===== src/rtl/mc_ctrl.sv =====
// rtl/mc_ctrl.sv - multicycle MIPS-subset control FSM with retired-instruction counter
module mc_ctrl (
  input  logic        clk,
  input  logic        reset,
  input  logic [5:0]  op,
  input  logic [5:0]  funct,
  input  logic        zero,
  output logic        PCWr,
  output logic        IRWr,
  output logic        EXTOp,
  output logic [1:0]  ALUSrcB,
  output logic [1:0]  ALUOp,
  output logic [1:0]  NPCOp,
  output logic        RegWr,
  output logic        MemWr,
  output logic [1:0]  RegDst,
  output logic [1:0]  MemToReg,
  output logic [3:0]  state,
  output logic        ill,
  output logic [31:0] retired
);

  localparam logic [3:0] S_FETCH  = 4'd0;
  localparam logic [3:0] S_DECODE = 4'd1;
  localparam logic [3:0] S_MADDR  = 4'd2;
  localparam logic [3:0] S_MRD    = 4'd3;
  localparam logic [3:0] S_MWB    = 4'd4;
  localparam logic [3:0] S_MWR    = 4'd5;
  localparam logic [3:0] S_EXR    = 4'd6;
  localparam logic [3:0] S_ALUWB  = 4'd7;
  localparam logic [3:0] S_EXI    = 4'd8;
  localparam logic [3:0] S_BRANCH = 4'd9;
  localparam logic [3:0] S_JUMP   = 4'd10;

  localparam logic [5:0] OP_R   = 6'b000000;
  localparam logic [5:0] OP_ORI = 6'b001101;
  localparam logic [5:0] OP_LUI = 6'b001111;
  localparam logic [5:0] OP_LW  = 6'b100011;
  localparam logic [5:0] OP_SW  = 6'b101011;
  localparam logic [5:0] OP_BEQ = 6'b000100;
  localparam logic [5:0] OP_J   = 6'b000010;
  localparam logic [5:0] OP_JAL = 6'b000011;
  localparam logic [5:0] F_ADDU = 6'b100001;
  localparam logic [5:0] F_SUBU = 6'b100011;
  localparam logic [5:0] F_JR   = 6'b001000;

  logic [3:0] nxt;
  logic [5:0] op_q, funct_q, dop, dfn;
  logic is_r, is_addu, is_subu, is_jr, is_ori, is_lui, is_lw, is_sw, is_beq, is_j, is_jal;
  logic ext, term;

  // DECODE looks at the live IR fields; every later state uses the copy taken in DECODE
  assign dop     = (state == S_DECODE) ? op    : op_q;
  assign dfn     = (state == S_DECODE) ? funct : funct_q;
  assign is_r    = (dop == OP_R);
  assign is_addu = is_r && (dfn == F_ADDU);
  assign is_subu = is_r && (dfn == F_SUBU);
  assign is_jr   = is_r && (dfn == F_JR);
  assign is_ori  = (dop == OP_ORI);
  assign is_lui  = (dop == OP_LUI);
  assign is_lw   = (dop == OP_LW);
  assign is_sw   = (dop == OP_SW);
  assign is_beq  = (dop == OP_BEQ);
  assign is_j    = (dop == OP_J);
  assign is_jal  = (dop == OP_JAL);
  assign ext     = is_lw || is_sw || is_beq;
  assign term    = (state == S_MWB) || (state == S_MWR) || (state == S_ALUWB) ||
                   (state == S_BRANCH) || (state == S_JUMP);

  always_comb begin
    nxt      = S_FETCH;
    PCWr     = 1'b0;
    IRWr     = 1'b0;
    EXTOp    = 1'b0;
    ALUSrcB  = 2'd0;
    ALUOp    = 2'd0;
    NPCOp    = 2'd0;
    RegWr    = 1'b0;
    MemWr    = 1'b0;
    RegDst   = 2'd0;
    MemToReg = 2'd0;
    ill      = 1'b0;
    if (state >= S_DECODE && state <= S_JUMP) EXTOp = ext;
    case (state)
      S_FETCH: begin
        IRWr    = 1'b1;
        PCWr    = 1'b1;
        ALUSrcB = 2'd1;
        nxt     = S_DECODE;
      end
      S_DECODE: begin
        if (is_lw || is_sw)                nxt = S_MADDR;
        else if (is_addu || is_subu)       nxt = S_EXR;
        else if (is_ori || is_lui)         nxt = S_EXI;
        else if (is_beq)                   nxt = S_BRANCH;
        else if (is_j || is_jal || is_jr)  nxt = S_JUMP;
        else                               ill = 1'b1;
      end
      S_MADDR: begin
        ALUSrcB = 2'd2;
        nxt     = is_lw ? S_MRD : S_MWR;
      end
      S_MRD: nxt = S_MWB;
      S_MWB: begin
        RegWr    = 1'b1;
        MemToReg = 2'd1;
      end
      S_MWR: MemWr = 1'b1;
      S_EXR: begin
        ALUOp = is_subu ? 2'd1 : 2'd0;
        nxt   = S_ALUWB;
      end
      S_EXI: begin
        ALUSrcB = 2'd2;
        ALUOp   = is_lui ? 2'd3 : 2'd2;
        nxt     = S_ALUWB;
      end
      S_ALUWB: begin
        RegWr  = 1'b1;
        RegDst = is_r ? 2'd1 : 2'd0;
      end
      S_BRANCH: begin
        ALUOp = 2'd1;
        NPCOp = 2'd1;
        PCWr  = zero;
      end
      S_JUMP: begin
        PCWr  = 1'b1;
        NPCOp = is_jr ? 2'd3 : 2'd2;
        if (is_jal) begin
          RegWr    = 1'b1;
          RegDst   = 2'd2;
          MemToReg = 2'd2;
        end
      end
      default: nxt = S_FETCH;
    endcase
    // Held in reset: no write strobe may escape, including FETCH's own
    if (!reset) begin
      PCWr     = 1'b0;
      IRWr     = 1'b0;
      EXTOp    = 1'b0;
      ALUSrcB  = 2'd0;
      ALUOp    = 2'd0;
      NPCOp    = 2'd0;
      RegWr    = 1'b0;
      MemWr    = 1'b0;
      RegDst   = 2'd0;
      MemToReg = 2'd0;
      ill      = 1'b0;
    end
  end

  always_ff @(posedge clk or negedge reset) begin
    if (!reset) begin
      state   <= S_FETCH;
      op_q    <= 6'd0;
      funct_q <= 6'd0;
      retired <= 32'd0;
    end else begin
      state <= nxt;
      if (state == S_DECODE) begin
        op_q    <= op;
        funct_q <= funct;
      end
      if (term) retired <= retired + 32'd1;
    end
  end

endmodule

===== config.mk =====
export PLATFORM = ihp-sg13g2
export DESIGN_NAME = mc_ctrl
export DESIGN_NICKNAME = d
export VERILOG_FILES = /design/src/rtl/mc_ctrl.sv
export SDC_FILE = /design/constraint.sdc
export NUM_CORES = 1
export LEC_CHECK = 0
export ABC_AREA = 1
export BUFFER_PORTS_ARGS = -buffer_cell sg13g2_buf_2
export CAP_MARGIN = 20
export CORE_MARGIN = 20
export CORE_UTILIZATION = 49
export CTS_BUF_LIST = sg13g2_buf_8
export CTS_CLUSTER_DIAMETER = 60
export DETAILED_ROUTE_END_ITERATION = 10
export PLACE_DENSITY = 0.88
export SETUP_SLACK_MARGIN = 0.02
export SKIP_CTS_REPAIR_TIMING = 1
export SYNTH_ARGS = -nofsm -noshare
export SYNTH_HDL_FRONTEND = slang
export SYNTH_SLANG_ARGS = --single-unit

===== constraint.sdc =====
create_clock -name clk -period 1.55 [get_ports clk]
set_input_delay 0.31 -clock clk [delete_from_list [all_inputs] [get_ports clk]]
set_output_delay 0.31 -clock clk [all_outputs]
set_load 0.02 [all_outputs]

Yosys cells after proc, flatten, opt, wreduce, memory -nomap -nowiden
Cells that the tools add are included.
{"block": "totals", "wordCells": 89, "in_bits": 15, "ff_bits": 48, "out_inout_bits": 52}
{"block": "classes", "n_eq_ne": 20, "muxes": 42, "n_lt_le_gt_ge": 2, "n_addsub": 1, "n_reduce_logical": 20}
{"op": "32-bit by 1-bit adder with 32-bit output (second input constant)", "count": 1}
{"op": "6-bit equality test (second input constant)", "count": 4}
{"op": "1-bit 2-to-1 mux", "count": 20}
{"op": "4-bit 2-to-1 mux", "count": 5}
{"op": "4-bit case mux with 5 select lines", "count": 1}
{"op": "6-bit by 4-bit equality test with 1-bit output (second input constant)", "count": 3}
{"op": "4-bit by 3-bit equality test with 1-bit output (second input constant)", "count": 4}
{"op": "2-bit case mux with 2 select lines", "count": 4}
{"op": "4-bit equality test (second input constant)", "count": 3}
{"op": "6-bit by 2-bit equality test with 1-bit output (second input constant)", "count": 2}
{"op": "2-bit 2-to-1 mux", "count": 6}
{"op": "6-bit 2-to-1 mux", "count": 2}
{"op": "1-bit logical OR", "count": 10}
{"op": "4-bit by 2-bit equality test with 1-bit output (second input constant)", "count": 2}
{"op": "2-bit OR reduction", "count": 4}
{"op": "6-bit by 3-bit equality test with 1-bit output (second input constant)", "count": 1}
{"op": "6-bit zero test", "count": 1}
{"op": "2-bit case mux with 3 select lines", "count": 1}
{"op": "4-bit by 1-bit equality test with 1-bit output (second input constant)", "count": 1}
{"op": "4-bit by 1-bit >= comparator with 1-bit output (second input constant)", "count": 1}
{"op": "4-bit <= comparator (second input constant)", "count": 1}
{"op": "1-bit logical AND", "count": 4}
{"op": "4-bit zero test", "count": 1}
{"op": "1-bit case mux with 2 select lines", "count": 2}
{"op": "3-bit 2-to-1 mux", "count": 1}

Depth between registers and ports, before layout
Gate-level depths: netlist of run 1.
{"block": "depth", "word_depth": 12, "depth_mapped": 14, "mapped_depth_nobuf": 14}

Least setup slack after synthesis of run 1
Ideal clock, no wire load.
{"block": "synth_timing", "path_kind": "flip-flop to output port", "from": "reg state[0]", "to": "out ill", "slack_ns": -0.153, "t_arrival_ns": 1.393, "path_stages_with_launch": 13, "path_buffers": 2, "required_time_ns": 1.240, "cell_sequence": "dfrbpq_1 > inv_4 > nor2_1 > nand2_2 > buf_2 > buf_2 > o21ai_1 > nor2_1 > nand4_1 > nor2_1 > nor2b_1 > nand2_1 > nor3_1"}
{"block": "synth_via", "elab_chain_len": 12, "elab_cells_between_ends": 29, "classes_between": "eq/ne: 11; mux: 9; reduce/logical: 9"}
{"element": "from (decl)", "line": "18", "text": "output logic [3:0] state,"}
{"element": "from (signal assigned)", "line": "161", "text": "state <= nxt;"}
{"element": "4-bit by 1-bit equality test with 1-bit output *", "line": "53, 54, 84"}
{"element": "6-bit 2-to-1 mux"}
{"element": "6-bit by 2-bit equality test with 1-bit output, or another cell as far along", "line": "64", "text": "assign is_j = (dop == OP_J);"}
{"element": "1-bit logical OR / 1-bit logical AND (equally long branches)", "line": "96, 58"}
{"element": "1-bit logical OR", "line": "96", "text": "else if (is_j || is_jal || is_jr) nxt = S_JUMP;"}
{"element": "1-bit 2-to-1 mux", "line": "96"}
{"element": "1-bit 2-to-1 mux", "line": "95", "text": "else if (is_beq) nxt = S_BRANCH;"}
{"element": "1-bit 2-to-1 mux", "line": "94", "text": "else if (is_ori || is_lui) nxt = S_EXI;"}
{"element": "1-bit 2-to-1 mux", "line": "93", "text": "else if (is_addu || is_subu) nxt = S_EXR;"}
{"element": "1-bit 2-to-1 mux", "line": "92", "text": "if (is_lw || is_sw) nxt = S_MADDR;"}
{"element": "1-bit 2-to-1 mux *", "line": "84", "text": "case (state)"}
{"element": "1-bit 2-to-1 mux *", "line": "139", "text": "if (!reset) begin"}
{"element": "to (decl)", "line": "19", "text": "output logic ill,"}
Every way passes the cells marked *; elsewhere a longest branch is shown, timed or not.

Final worst setup path of run 1
{"block": "layout_timing", "from": "reg state[0]", "to": "out ALUOp[0]"}
{"block": "layout_via", "elab_chain_len": 7, "elab_cells_between_ends": 14, "classes_between": "eq/ne: 6; mux: 6; reduce/logical: 2"}
{"element": "4-bit by 1-bit equality test with 1-bit output *", "line": "53", "text": "assign dop = (state == S_DECODE) ? op : op_q;"}
{"element": "6-bit 2-to-1 mux *"}
{"element": "net dop[2]", "line": "48", "text": "logic [5:0] op_q, funct_q, dop, dfn;"}
{"element": "6-bit zero test", "line": "55", "text": "assign is_r = (dop == OP_R);"}
{"element": "1-bit logical AND", "line": "57", "text": "assign is_subu = is_r && (dfn == F_SUBU);"}
{"element": "1-bit 2-to-1 mux", "line": "110", "text": "ALUOp = is_subu ? 2'd1 : 2'd0;"}
{"element": "2-bit case mux with 3 select lines *", "line": "84"}
{"element": "2-bit 2-to-1 mux *", "line": "139"}
{"element": "to (decl)", "line": "12", "text": "output logic [1:0] ALUOp,"}
Mark *: on every way through the listed nets, which the timed path passes. The rest lies on a longest branch.

==> results.sh, run 1 <==
export IMPL_outcome="finished, violations left"
export IMPL_failed_checks="negative setup slack"
export IMPL_cts_root_to_sink_buffers=2
export IMPL_rsz0062_at_grt="yes"
export IMPL_cp_arrival_ns=1.53
export IMPL_p_sw_share_pct=29.50
export IMPL_reg2reg_depth=12
export IMPL_worst_hold_path_endpoint="retired[31]$_DFFE_PN0P_"
export IMPL_seq_power_share_pct=48.1
export IMPL_first_global_vias=2290
export IMPL_well_tap_count=0
export IMPL_netlist_area_um2=4342
export IMPL_post_synth_cell_area_avg_um2=15.45
export IMPL_path_common_cell="inv_4"
export IMPL_final_setup_skew_ns=0.002189
export IMPL_clock_power_share_pct=16.8
export IMPL_synth_area_leaders="dfrbpq_1, nand2_1, inv_1"
export IMPL_pwr_density_cell_nw_per_um2=772.1
export IMPL_top_level_ports=67
export IMPL_intPower_uw=3138
export IMPL_worst_r2r_setup_slack_ns=-0.01
export IMPL_detailroute_via_count=2340
export IMPL_synth_cell_types=23
export IMPL_timing_rr_start="state[1]$_DFF_PN0_"
export IMPL_port_buffers=66
export IMPL_power_static_leakage_uw=0.2092
export IMPL_placement_rows=24
export IMPL_fp_coreArea_um2=8491
export IMPL_cpMaxStageDelayCell="dfrbpq_2"
export IMPL_drt_vias_per_instance=5.666
export IMPL_gpl_final_weighted_congestion=0.4966
export IMPL_worst_skew_pair_late_latency_ns=0.17
export IMPL_netSwitchingPower_uw=1313
export IMPL_cp_data_required_time_ns=1.24
export IMPL_design_final_nets=423
export IMPL_metal2_wl_um=5586
export IMPL_cpPeakStageDelay_ns=0.20
export IMPL_cp_max_fanout=5
export IMPL_ant_nets=0
export IMPL_hold_viol=0
export IMPL_overall_fraction_of_global_route_tracks_in_use_pct=7.289
export IMPL_drv_cap=0
export IMPL_synthDominantCellAreaShare_pct=54.16
export IMPL_clock_fmax_mhz=543.6
export IMPL_clkTransAtPathRegs_ns=0.03
export IMPL_synth_ff_latch_count=48
export IMPL_clock_sinks=48
export IMPL_setup_total_negative_slack_ns=-1.931
export IMPL_tritoncts="done"
export IMPL_detailed_place_hpwl_um=7693
export IMPL_cts_made_buffers=9
export IMPL_layout_drive_gt1_share_pct=29.54
export IMPL_grt_max_degree=9
export IMPL_crit_reg2reg_capture="retired[22]$_DFFE_PN0P_"
export IMPL_design_die_area_um2=17990
export IMPL_antenna_found_initial=0
export IMPL_area_growth_pct=32.76
export IMPL_period_share_pct=118.7
export IMPL_start_util_pct=51.13
export IMPL_synth_largest_area_cell="dfrbpq_1"
export IMPL_cp_launch_type="register"
export IMPL_finalHoldWorstSlack_ns=0.2808
export IMPL_drv_fanout=0
export IMPL_cells_along_the_critical_path="inv_4 > nor2_2 > nand2_2 > buf_1 > buf_2 > inv_4 > nand2_1 > o21ai_1 > nand4_1 > nor3_1 > nor2_1 > a21oi_2 > buf_8"
export IMPL_max_slew_worst_pin_slew_ns=0.2843
export IMPL_leading_register_cell_type_out_of_synthesis="dfrbpq_1"
export IMPL_drc=0
export IMPL_synthesis_yosys_warnings=1
export IMPL_peakVddDrop_uv=12200
export IMPL_yosys_cell_count_top_type="dfrbpq_1"
export IMPL_cts_root_buffer_cell="buf_8"
export IMPL_floorplan_die_width_um=134.1
export IMPL_min_path_type="reg -> reg"
export IMPL_netlist_top_cells_count="dfrbpq_1, inv_1, nand2_1, nor2_1, a21oi_1"
export IMPL_pre_cts_ws_ns=-0.08018
export IMPL_max_slew_margin_rel_pct=88.66
export IMPL_aggregate_global_routing_overflow=0
export IMPL_mean_routed_wirelength_per_cell_um=23.61
export IMPL_synthCells=281
export IMPL_final_period_minus_worst_setup_slack_ns=1.840
export IMPL_metal3WireLength_um=3713
export IMPL_drt_iter0_drc=146
export IMPL_final_setup_viol_count=10
export IMPL_comb_power_share_pct=35.2
export IMPL_dieHeight_um=134.1
export IMPL_synth_seq_area_share_pct=54.16
export IMPL_wl_um=9752
export IMPL_grt_first_pass_wirelength_um=14590
export IMPL_antenna_diode_count=0
export IMPL_routed_top_layer="Metal4"
export IMPL_worst_hold_startpoint="retired[31]$_DFFE_PN0P_"
export IMPL_metal4RoutedLength_um=452
export IMPL_drt_pre_antenna_iters=4
export IMPL_fin_area_um2=5764
export IMPL_dpl_instance_area_um2=5271
export IMPL_syn_nets=296
export IMPL_h_tree_depth=3
export IMPL_worstSetupEndpointType="output pin"
export IMPL_timing_setup_critical_path_class="reg -> out"
export IMPL_slew_viol_final=0
export IMPL_crit_path_setup_slack_layout_ns=-0.2896
export IMPL_timing_hold_worst_path_depth=1
==> placed cells by master, fill, tap and decap left out <==
cell	count
a21oi_1	17
a21oi_2	1
a22oi_1	1
and3_1	1
buf_1	43
buf_2	69
buf_4	4
buf_8	13
dfrbpq_1	44
dfrbpq_2	4
inv_1	47
inv_2	1
inv_4	2
nand2_1	27
nand2_2	9
nand2b_1	12
nand3_1	12
nand4_1	7
nor2_1	22
nor2_2	11
nor2b_1	12
nor2b_2	1
nor3_1	11
nor3_2	6
nor4_1	1
nor4_2	1
o21ai_1	16
xnor2_1	9
xor2_1	9
==> power groups by stage <==
stage | Sequential (µW) | Combinational, µW | Clock [µW]
6_report | 2140 | 1560 | 747
5_1_grt | 2150 | 1720 | 797
4_1_cts | 2140 | 1370 | 758
3_5_place_dp | 2150 | 1350 | 0
3_3_place_gp | 2150 | 1320 | 0
2_1_floorplan | 2210 | 761 | 0
==> routing by layer <==
metal / track usage [%] / vias to the layer above
Metal1: - / 1199
Metal4: 0 / 0
Metal2: 20.54 / 1064
Metal5: 0 / -
Metal3: 10.01 / 77
==> kinds of logic after synthesis <==
logic type	synth area share [%]
flops	54.16
xor+xnor	6.018
buf+inv	6.268
simple gates	26.20
compound gates	7.354
==> sequential cells by signal, summed over array words and instances (netlist names) <==
signal	flops
retired	32
state	4
funct_q	6
op_q	6
==> layout make-up <==
| class | count | area [µm²] |
|---|---|---|
| fillers | 412 | 2727 |
| flip-flops and latches | 48 | 2359 |
| multi-input cells | 186 | 1818 |
| repair buffers | 120 | 1090 |
| inverters | 43 | 246.8 |
| clock buffers | 9 | 212.3 |
| clock inverters | 7 | 38.10 |
==> metrics by stage <==
step | util, % | total power [µW] | std cells
after floorplan | - | 2970 | 281
after global placement | 62.07 | 3462 | 385
after detailed placement | 62.07 | 3505 | 385
after CTS | 65.02 | 4261 | 401
after global routing | 67.88 | 4669 | 413
final | 67.88 | 4451 | 413
==> worst max-delay path, delay by kind of cell, from the launching register on <==
kind	cells	cell delay, ns
flip-flops	1	0.20
AND/OR/NAND/NOR	6	0.59
AO/OA/AOI/OAI	2	0.21
buffers and inverters	5	0.35
==> worst max-delay path by stage <==
stage,cells after the start,slack (ns),endpoint,from
3_3_place_gp,11,-0.07,ALUOp[0],state[0]$_DFF_PN0_
3_5_place_dp,11,-0.08,ALUOp[0],state[0]$_DFF_PN0_
2_1_floorplan,11,0.03,ALUOp[0],state[0]$_DFF_PN0_
6_report,13,-0.29,ALUOp[0],state[0]$_DFF_PN0_
4_1_cts,11,-0.28,ALUOp[0],state[0]$_DFF_PN0_
5_1_grt,13,-0.43,ALUOp[0],state[0]$_DFF_PN0_
Note: power is estimated with default switching activity, not from simulation.
==> run 2: changes to the inputs <==
--- a/config.mk
+++ b/config.mk
@@ -8,6 +8,7 @@
 export ABC_AREA = 1
 export BUFFER_PORTS_ARGS = -buffer_cell sg13g2_buf_2
 export CAP_MARGIN = 20
+export CORE_ASPECT_RATIO = 0.8
 export CORE_MARGIN = 20
 export CORE_UTILIZATION = 49
 export CTS_BUF_LIST = sg13g2_buf_8
==> constraint.sdc (replaced) <==
create_clock -name clk -period 1.55 [get_ports clk]
set_input_delay 0 -clock clk [delete_from_list [all_inputs] [get_ports clk]]
set_output_delay 0 -clock clk [all_outputs]
set_load 0.02 [all_outputs]
==> run 2 against run 1 <==
Net effect: sequential share of layout area shrank 0.96 points; final area grew 2.3%; global-route usage shrank 0.46 points; non-clock buffer count grew 15; die area grew 0.27%; power grew 5.5%; via count grew 1.3%; the flow still finishes with violations (negative setup slack); setup slack gained 0.17 ns; largest cell class unchanged.
==> results.sh, run 2 (same netlist as run 1, synthesis figures left out) <==
export IMPL_well_tap_count=0
export IMPL_biggestRegsByFlops="retired (32), funct_q (6), op_q (6)"
export IMPL_layout_common_cells="buf_2, buf_1, inv_1, dfrbpq_1, nand2_1"
export IMPL_aggregate_global_routing_overflow=0
export IMPL_path_common_cell="nor2_2"
export IMPL_antenna_diode_count=0
export IMPL_layout_drive_gt1_share_pct=29.27
export IMPL_worst_skew_pair_late_latency_ns=0.18
export IMPL_top_register_by_number_of_flip_flops="retired"
export IMPL_timing_rr_start="state[0]$_DFF_PN0_"
export IMPL_max_slew_worst_pin_slew_ns=0.2743
export IMPL_final_setup_skew_ns=0.003167
export IMPL_rsz0062_at_grt="yes"
export IMPL_min_path_type="in -> reg"
export IMPL_drt_vias_per_instance=5.550
export IMPL_comb_power_share_pct=38.3
export IMPL_worstSetupEndpointType="output pin"
export IMPL_cp_arrival_ns=1.67
export IMPL_detailed_place_hpwl_um=7002
export IMPL_ant_nets=0
export IMPL_gpl_final_weighted_congestion=0.5211
export IMPL_failed_checks="negative setup slack"
export IMPL_design_die_area_um2=18040
export IMPL_worst_hold_path_endpoint="funct_q[4]$_DFF_PN0_"
export IMPL_mean_routed_wirelength_per_cell_um=22.84
export IMPL_crit_path_setup_slack_layout_ns=-0.1231
export IMPL_slew_viol_final=0
export IMPL_drv_cap=0
export IMPL_cp_data_required_time_ns=1.55
export IMPL_most_common_cell_after_layout_fill_and_taps_aside="buf_2"
export IMPL_timing_hold_worst_path_depth=3
export IMPL_largest_reg_flops=32
export IMPL_cp_max_fanout=4
export IMPL_final_setup_viol_count=6
export IMPL_power_static_leakage_uw=0.1890
export IMPL_reg2reg_depth=14
export IMPL_clkTransAtPathRegs_ns=0.03
export IMPL_worst_hold_startpoint="funct[4]"
export IMPL_fp_coreArea_um2=8306
export IMPL_n_fill_cell=388
export IMPL_floorplan_die_width_um=145.2
export IMPL_cts_made_buffers=9
export IMPL_wl_um=9751
export IMPL_hold_viol=0
export IMPL_crit_reg2reg_capture="state[2]$_DFF_PN0_"
export IMPL_max_slew_margin_rel_pct=89.06
export IMPL_cpPeakStageDelay_ns=0.21
export IMPL_netSwitchingPower_uw=1400
export IMPL_dieHeight_um=124.2
export IMPL_worst_r2r_setup_slack_ns=0.02
export IMPL_clock_sinks=48
export IMPL_grt_first_pass_wirelength_um=13800
export IMPL_timing_setup_critical_path_class="reg -> out"
export IMPL_metal4RoutedLength_um=551
export IMPL_cts_root_buffer_cell="buf_8"
export IMPL_drt_iter0_drc=138
export IMPL_period_share_pct=107.9
export IMPL_port_buffers=66
export IMPL_numPlacedInstances=368
export IMPL_cells_along_the_critical_path="inv_4 > nor2_2 > nand2_2 > buf_8 > nand2_1 > o21ai_1 > nor2_2 > nand2_2 > nor2_2 > nand2_2 > nor2_2 > nand3_1 > a21oi_1 > buf_2"
export IMPL_tritoncts="done"
export IMPL_outcome="finished, violations left"
export IMPL_fin_total_pwr_uw=4698
export IMPL_setup_total_negative_slack_ns=-0.3750
export IMPL_peakVddDrop_uv=11720
export IMPL_clock_fmax_mhz=597.7
export IMPL_drt_pre_antenna_iters=4
export IMPL_final_period_minus_worst_setup_slack_ns=1.673
export IMPL_drc=0
export IMPL_first_global_vias=2252
export IMPL_pwr_density_cell_nw_per_um2=796.4
export IMPL_cts_root_to_sink_buffers=2
export IMPL_h_tree_depth=3
export IMPL_antenna_found_initial=0
export IMPL_metal3WireLength_um=3992
export IMPL_grt_max_degree=9
export IMPL_overall_fraction_of_global_route_tracks_in_use_pct=6.828
export IMPL_intPower_uw=3297
export IMPL_top_level_ports=67
export IMPL_area_growth_pct=35.85
export IMPL_layoutNonFillerInstCount=427
export IMPL_detailroute_via_count=2370
export IMPL_start_util_pct=52.27
export IMPL_seq_power_share_pct=45.8
export IMPL_clock_power_share_pct=15.9
export IMPL_placement_rows=21
export IMPL_p_sw_share_pct=29.81
export IMPL_cp_launch_type="register"
export IMPL_cpMaxStageDelayCell="dfrbpq_2"
export IMPL_drv_fanout=0
export IMPL_metal2_wl_um=5208
export IMPL_layout_core_utilization_pct=71.01
export IMPL_design_final_nets=438
[run 2: worst max-delay path by stage]
stage                         endpoint               start
2_1_floorplan  retired[27]$_DFFE_PN0P_  state[3]$_DFF_PN0_
3_3_place_gp                       ill  state[3]$_DFF_PN0_
3_5_place_dp   retired[27]$_DFFE_PN0P_  state[3]$_DFF_PN0_
4_1_cts                            ill  state[0]$_DFF_PN0_
5_1_grt                            ill  state[0]$_DFF_PN0_
6_report                      ALUOp[0]  state[0]$_DFF_PN0_
[run 2: power by group through the flow]
stage / Clock [µW] / Sequential [µW] / Combinational [µW]
final: 747 / 2150 / 1800
after global placement: 0 / 2150 / 1200
after detailed placement: 0 / 2160 / 1230
after global routing: 794 / 2170 / 1970
after floorplan: 0 / 2200 / 716
after CTS: 755 / 2140 / 1240
[run 2: metrics by stage]
stage                     hold slack, ns  cell area, µm²  worst slack (ns)
after detailed placement          0.2055            5111          0.006554
after CTS                        0.01796            5356           -0.1744
after floorplan                  0.09678            4345           0.04681
after global placement            0.2120            5111           0.05673
final                            0.04322            5899           -0.1231
after global routing             0.04537            5899           -0.2602
[run 2: per-layer routing]
metal	part of all wire, %	GRT usage [%]
Metal5	0	0
Metal4	5.7	0
Metal3	41	10.72
Metal2	53	17.40
[run 2: area by class of cell]
class	count	area [µm²]	share of cell area, %
multi-input cells	186	1838	31.16
inverters	43	254.0	4.306
flip-flops and latches	48	2357	39.96
clock buffers	9	212.3	3.599
clock inverters	6	32.66	0.5537
repair buffers	135	1205	20.42
[run 2: critical path, delay by kind of cell (launching register included)]
family	cells	cell delay, ns
buf+inv	3	0.28
flops	1	0.21
simple gates	9	0.79
compound gates	2	0.23
==> run 3: changes to the inputs <==
--- a/config.mk
+++ b/config.mk
@@ -7,13 +7,13 @@
 export LEC_CHECK = 0
 export ABC_AREA = 1
 export BUFFER_PORTS_ARGS = -buffer_cell sg13g2_buf_2
-export CAP_MARGIN = 20
 export CORE_ASPECT_RATIO = 0.8
 export CORE_MARGIN = 20
 export CORE_UTILIZATION = 49
 export CTS_BUF_LIST = sg13g2_buf_8
 export CTS_CLUSTER_DIAMETER = 60
 export DETAILED_ROUTE_END_ITERATION = 10
+export HOLD_SLACK_MARGIN = 0.15
 export PLACE_DENSITY = 0.88
 export SETUP_SLACK_MARGIN = 0.02
 export SKIP_CTS_REPAIR_TIMING = 1
==> constraint.sdc (replaced) <==
create_clock -name clk -period 1.55 [get_ports clk]
set_input_delay 0 -clock clk [delete_from_list [all_inputs] [get_ports clk]]
set_output_delay 0 -clock clk [all_outputs]
set_load 0.05 [all_outputs]
==> run 3 against run 2 <==
Net effect: the run still ends with negative setup slack unresolved; sequential share of layout area down 0.061 points; fmax up 1.8%; combinational power up 4%; power up 1.3%; die area unchanged; clock power down 2%; global-route usage up 0.19 points; non-clock buffer count down 16; via count down 2.9%; clock skew about the same; critical path type unchanged; largest power group unchanged; highest routed layer unchanged.
==> results.sh, run 3 (same netlist as run 1, synthesis figures left out) <==
export IMPL_outcome="finished, violations left"
export IMPL_failed_checks="negative setup slack"
export IMPL_biggestRegsByFlops="retired (32), funct_q (6), op_q (6)"
export IMPL_fp_coreArea_um2=8306
export IMPL_aggregate_global_routing_overflow=0
export IMPL_most_common_cell_after_layout_fill_and_taps_aside="buf_2"
export IMPL_drv_cap=0
export IMPL_gpl_final_weighted_congestion=0.5216
export IMPL_clock_sinks=48
export IMPL_top_level_ports=67
export IMPL_power_static_leakage_uw=0.1977
export IMPL_h_tree_depth=3
export IMPL_min_path_type="in -> reg"
export IMPL_ant_nets=0
export IMPL_final_setup_viol_count=3
export IMPL_antenna_diode_count=0
export IMPL_well_tap_count=0
export IMPL_drt_vias_per_instance=5.601
export IMPL_worstSetupEndpointType="output pin"
export IMPL_period_share_pct=106.1
export IMPL_grt_first_pass_wirelength_um=14320
export IMPL_dieHeight_um=124.2
export IMPL_slew_viol_final=0
export IMPL_wl_um=10020
export IMPL_max_slew_worst_pin_slew_ns=0.2575
export IMPL_max_slew_margin_rel_pct=89.73
export IMPL_cts_root_to_sink_buffers=2
export IMPL_pre_cts_ws_ns=-0.05714
export IMPL_intPower_uw=3256
export IMPL_timing_setup_critical_path_class="reg -> out"
export IMPL_drt_iter0_drc=130
export IMPL_detailed_place_hpwl_um=7650
export IMPL_cpPeakStageDelay_ns=0.20
export IMPL_top_register_by_number_of_flip_flops="retired"
export IMPL_p_sw_share_pct=31.57
export IMPL_clock_fmax_mhz=608.3
export IMPL_port_buffers=66
export IMPL_worst_path_buf_inv=5
export IMPL_design_final_nets=422
export IMPL_design_die_area_um2=18040
export IMPL_largest_reg_flops=32
export IMPL_hold_viol=0
export IMPL_finalHoldWorstSlack_ns=0.1529
export IMPL_peakVddDrop_uv=16060
export IMPL_drv_fanout=0
export IMPL_detailroute_via_count=2302
export IMPL_overall_fraction_of_global_route_tracks_in_use_pct=7.016
export IMPL_cp_arrival_ns=1.64
export IMPL_drt_pre_antenna_iters=4
export IMPL_cp_data_required_time_ns=1.55
export IMPL_first_global_vias=2191
export IMPL_cts_root_buffer_cell="buf_8"
export IMPL_area_growth_pct=36.27
export IMPL_antenna_found_initial=0
export IMPL_start_util_pct=52.27
export IMPL_grt_max_degree=9
export IMPL_final_setup_skew_ns=0.003225
export IMPL_layout_drive_gt1_share_pct=28.47
export IMPL_cts_made_buffers=9
export IMPL_drc=0
export IMPL_final_period_minus_worst_setup_slack_ns=1.644
export IMPL_tritoncts="done"
export IMPL_mean_routed_wirelength_per_cell_um=24.37
export IMPL_placement_rows=21
export IMPL_clock_power_share_pct=15.4
export IMPL_floorplan_die_width_um=145.2
export IMPL_netSwitchingPower_uw=1502
export IMPL_clkTransAtPathRegs_ns=0.03
export IMPL_cells_along_the_critical_path="inv_4 > nor2_2 > nand2_2 > buf_8 > buf_16 > buf_16 > o21ai_1 > nand4_1 > nor2_2 > nand3_1 > a21oi_2 > buf_8"
export IMPL_cp_max_fanout=8
export IMPL_cp_launch_type="register"
export IMPL_seq_power_share_pct=45.2
export IMPL_worst_skew_pair_late_latency_ns=0.17
export IMPL_layout_common_cells="buf_2, inv_1, dfrbpq_1, buf_1, nand2_1"
export IMPL_setup_total_negative_slack_ns=-0.1754
export IMPL_comb_power_share_pct=39.4
export IMPL_path_delay_family="simple AND/OR/NAND/NOR gates"
export IMPL_crit_path_setup_slack_layout_ns=-0.09390
export IMPL_cpMaxStageDelayCell="dfrbpq_2"
export IMPL_rsz0062_at_grt="yes"
export IMPL_pwr_density_cell_nw_per_um2=804.3
run 3: cell types whose count changed in the layout (fill, tap and decap cells not counted), sizes merged:
cell / delta
buf: -25
dlygate4sd3: +9
run 3: power groups by stage:
stage,Sequential (µW),Clock (µW),Combinational [µW]
6_report,2150,732,1870
5_1_grt,2170,787,2030
4_1_cts,2160,741,1440
3_5_place_dp,2180,0,1430
3_3_place_gp,2160,0,1400
2_1_floorplan,2320,0,818
run 3: layout make-up:
| cell class | instances | area (µm²) |
|---|---|---|
| clock buffers | 9 | 212.3 |
| clock inverters | 6 | 32.66 |
| fillers | 366 | 2390 |
| inverters | 43 | 241.3 |
| multi-input cells | 186 | 1818 |
| flip-flops and latches | 48 | 2361 |
| repair buffers | 119 | 1252 |
run 3: per-layer routing:
layer	part of all wire [%]	wire (µm)	vias to the layer above	global-route usage, %
Metal1	-	-	1199	-
Metal2	56	5627	1027	18.81
Metal3	39	3872	76	10.32
Metal4	5.1	515	0	0
Metal5	0	0	-	0
run 3: final timing paths:
kind                                               from                       to  slack (ns)  cells past startpoint
worst max-delay path                 state[0]$_DFF_PN0_                 ALUOp[0]       -0.09                     12
worst min-delay path                              op[0]        op_q[0]$_DFF_PN0_        0.15                      3
worst max register to register       state[0]$_DFF_PN0_       state[3]$_DFF_PN0_        0.01                     14
worst min register to register  retired[28]$_DFFE_PN0P_  retired[28]$_DFFE_PN0P_        0.29                      1
max in group asynchronous                         reset   retired[7]$_DFFE_PN0P_        0.95                      3
min in group asynchronous                         reset       state[0]$_DFF_PN0_        0.21                      2
run 3: worst register-to-register path: cells and delay by family, from the launching register on:
kind                   cells  stage delay [ns]
AND/OR/NAND/NOR            7             0.64
buffers and inverters      5             0.36
flip-flops                 1             0.20
AO/OA/AOI/OAI              2             0.20
run 3: per-stage QoR:
step	util, %	std cells	cell area [µm²]	power, µW
floorplan	-	281	4391	3134
CTS	64.92	382	5392	4339
finish	71.23	411	5917	4759
global route	71.23	411	5917	4987
detailed placement	61.97	367	5147	3608
global placement	61.97	367	5147	3559
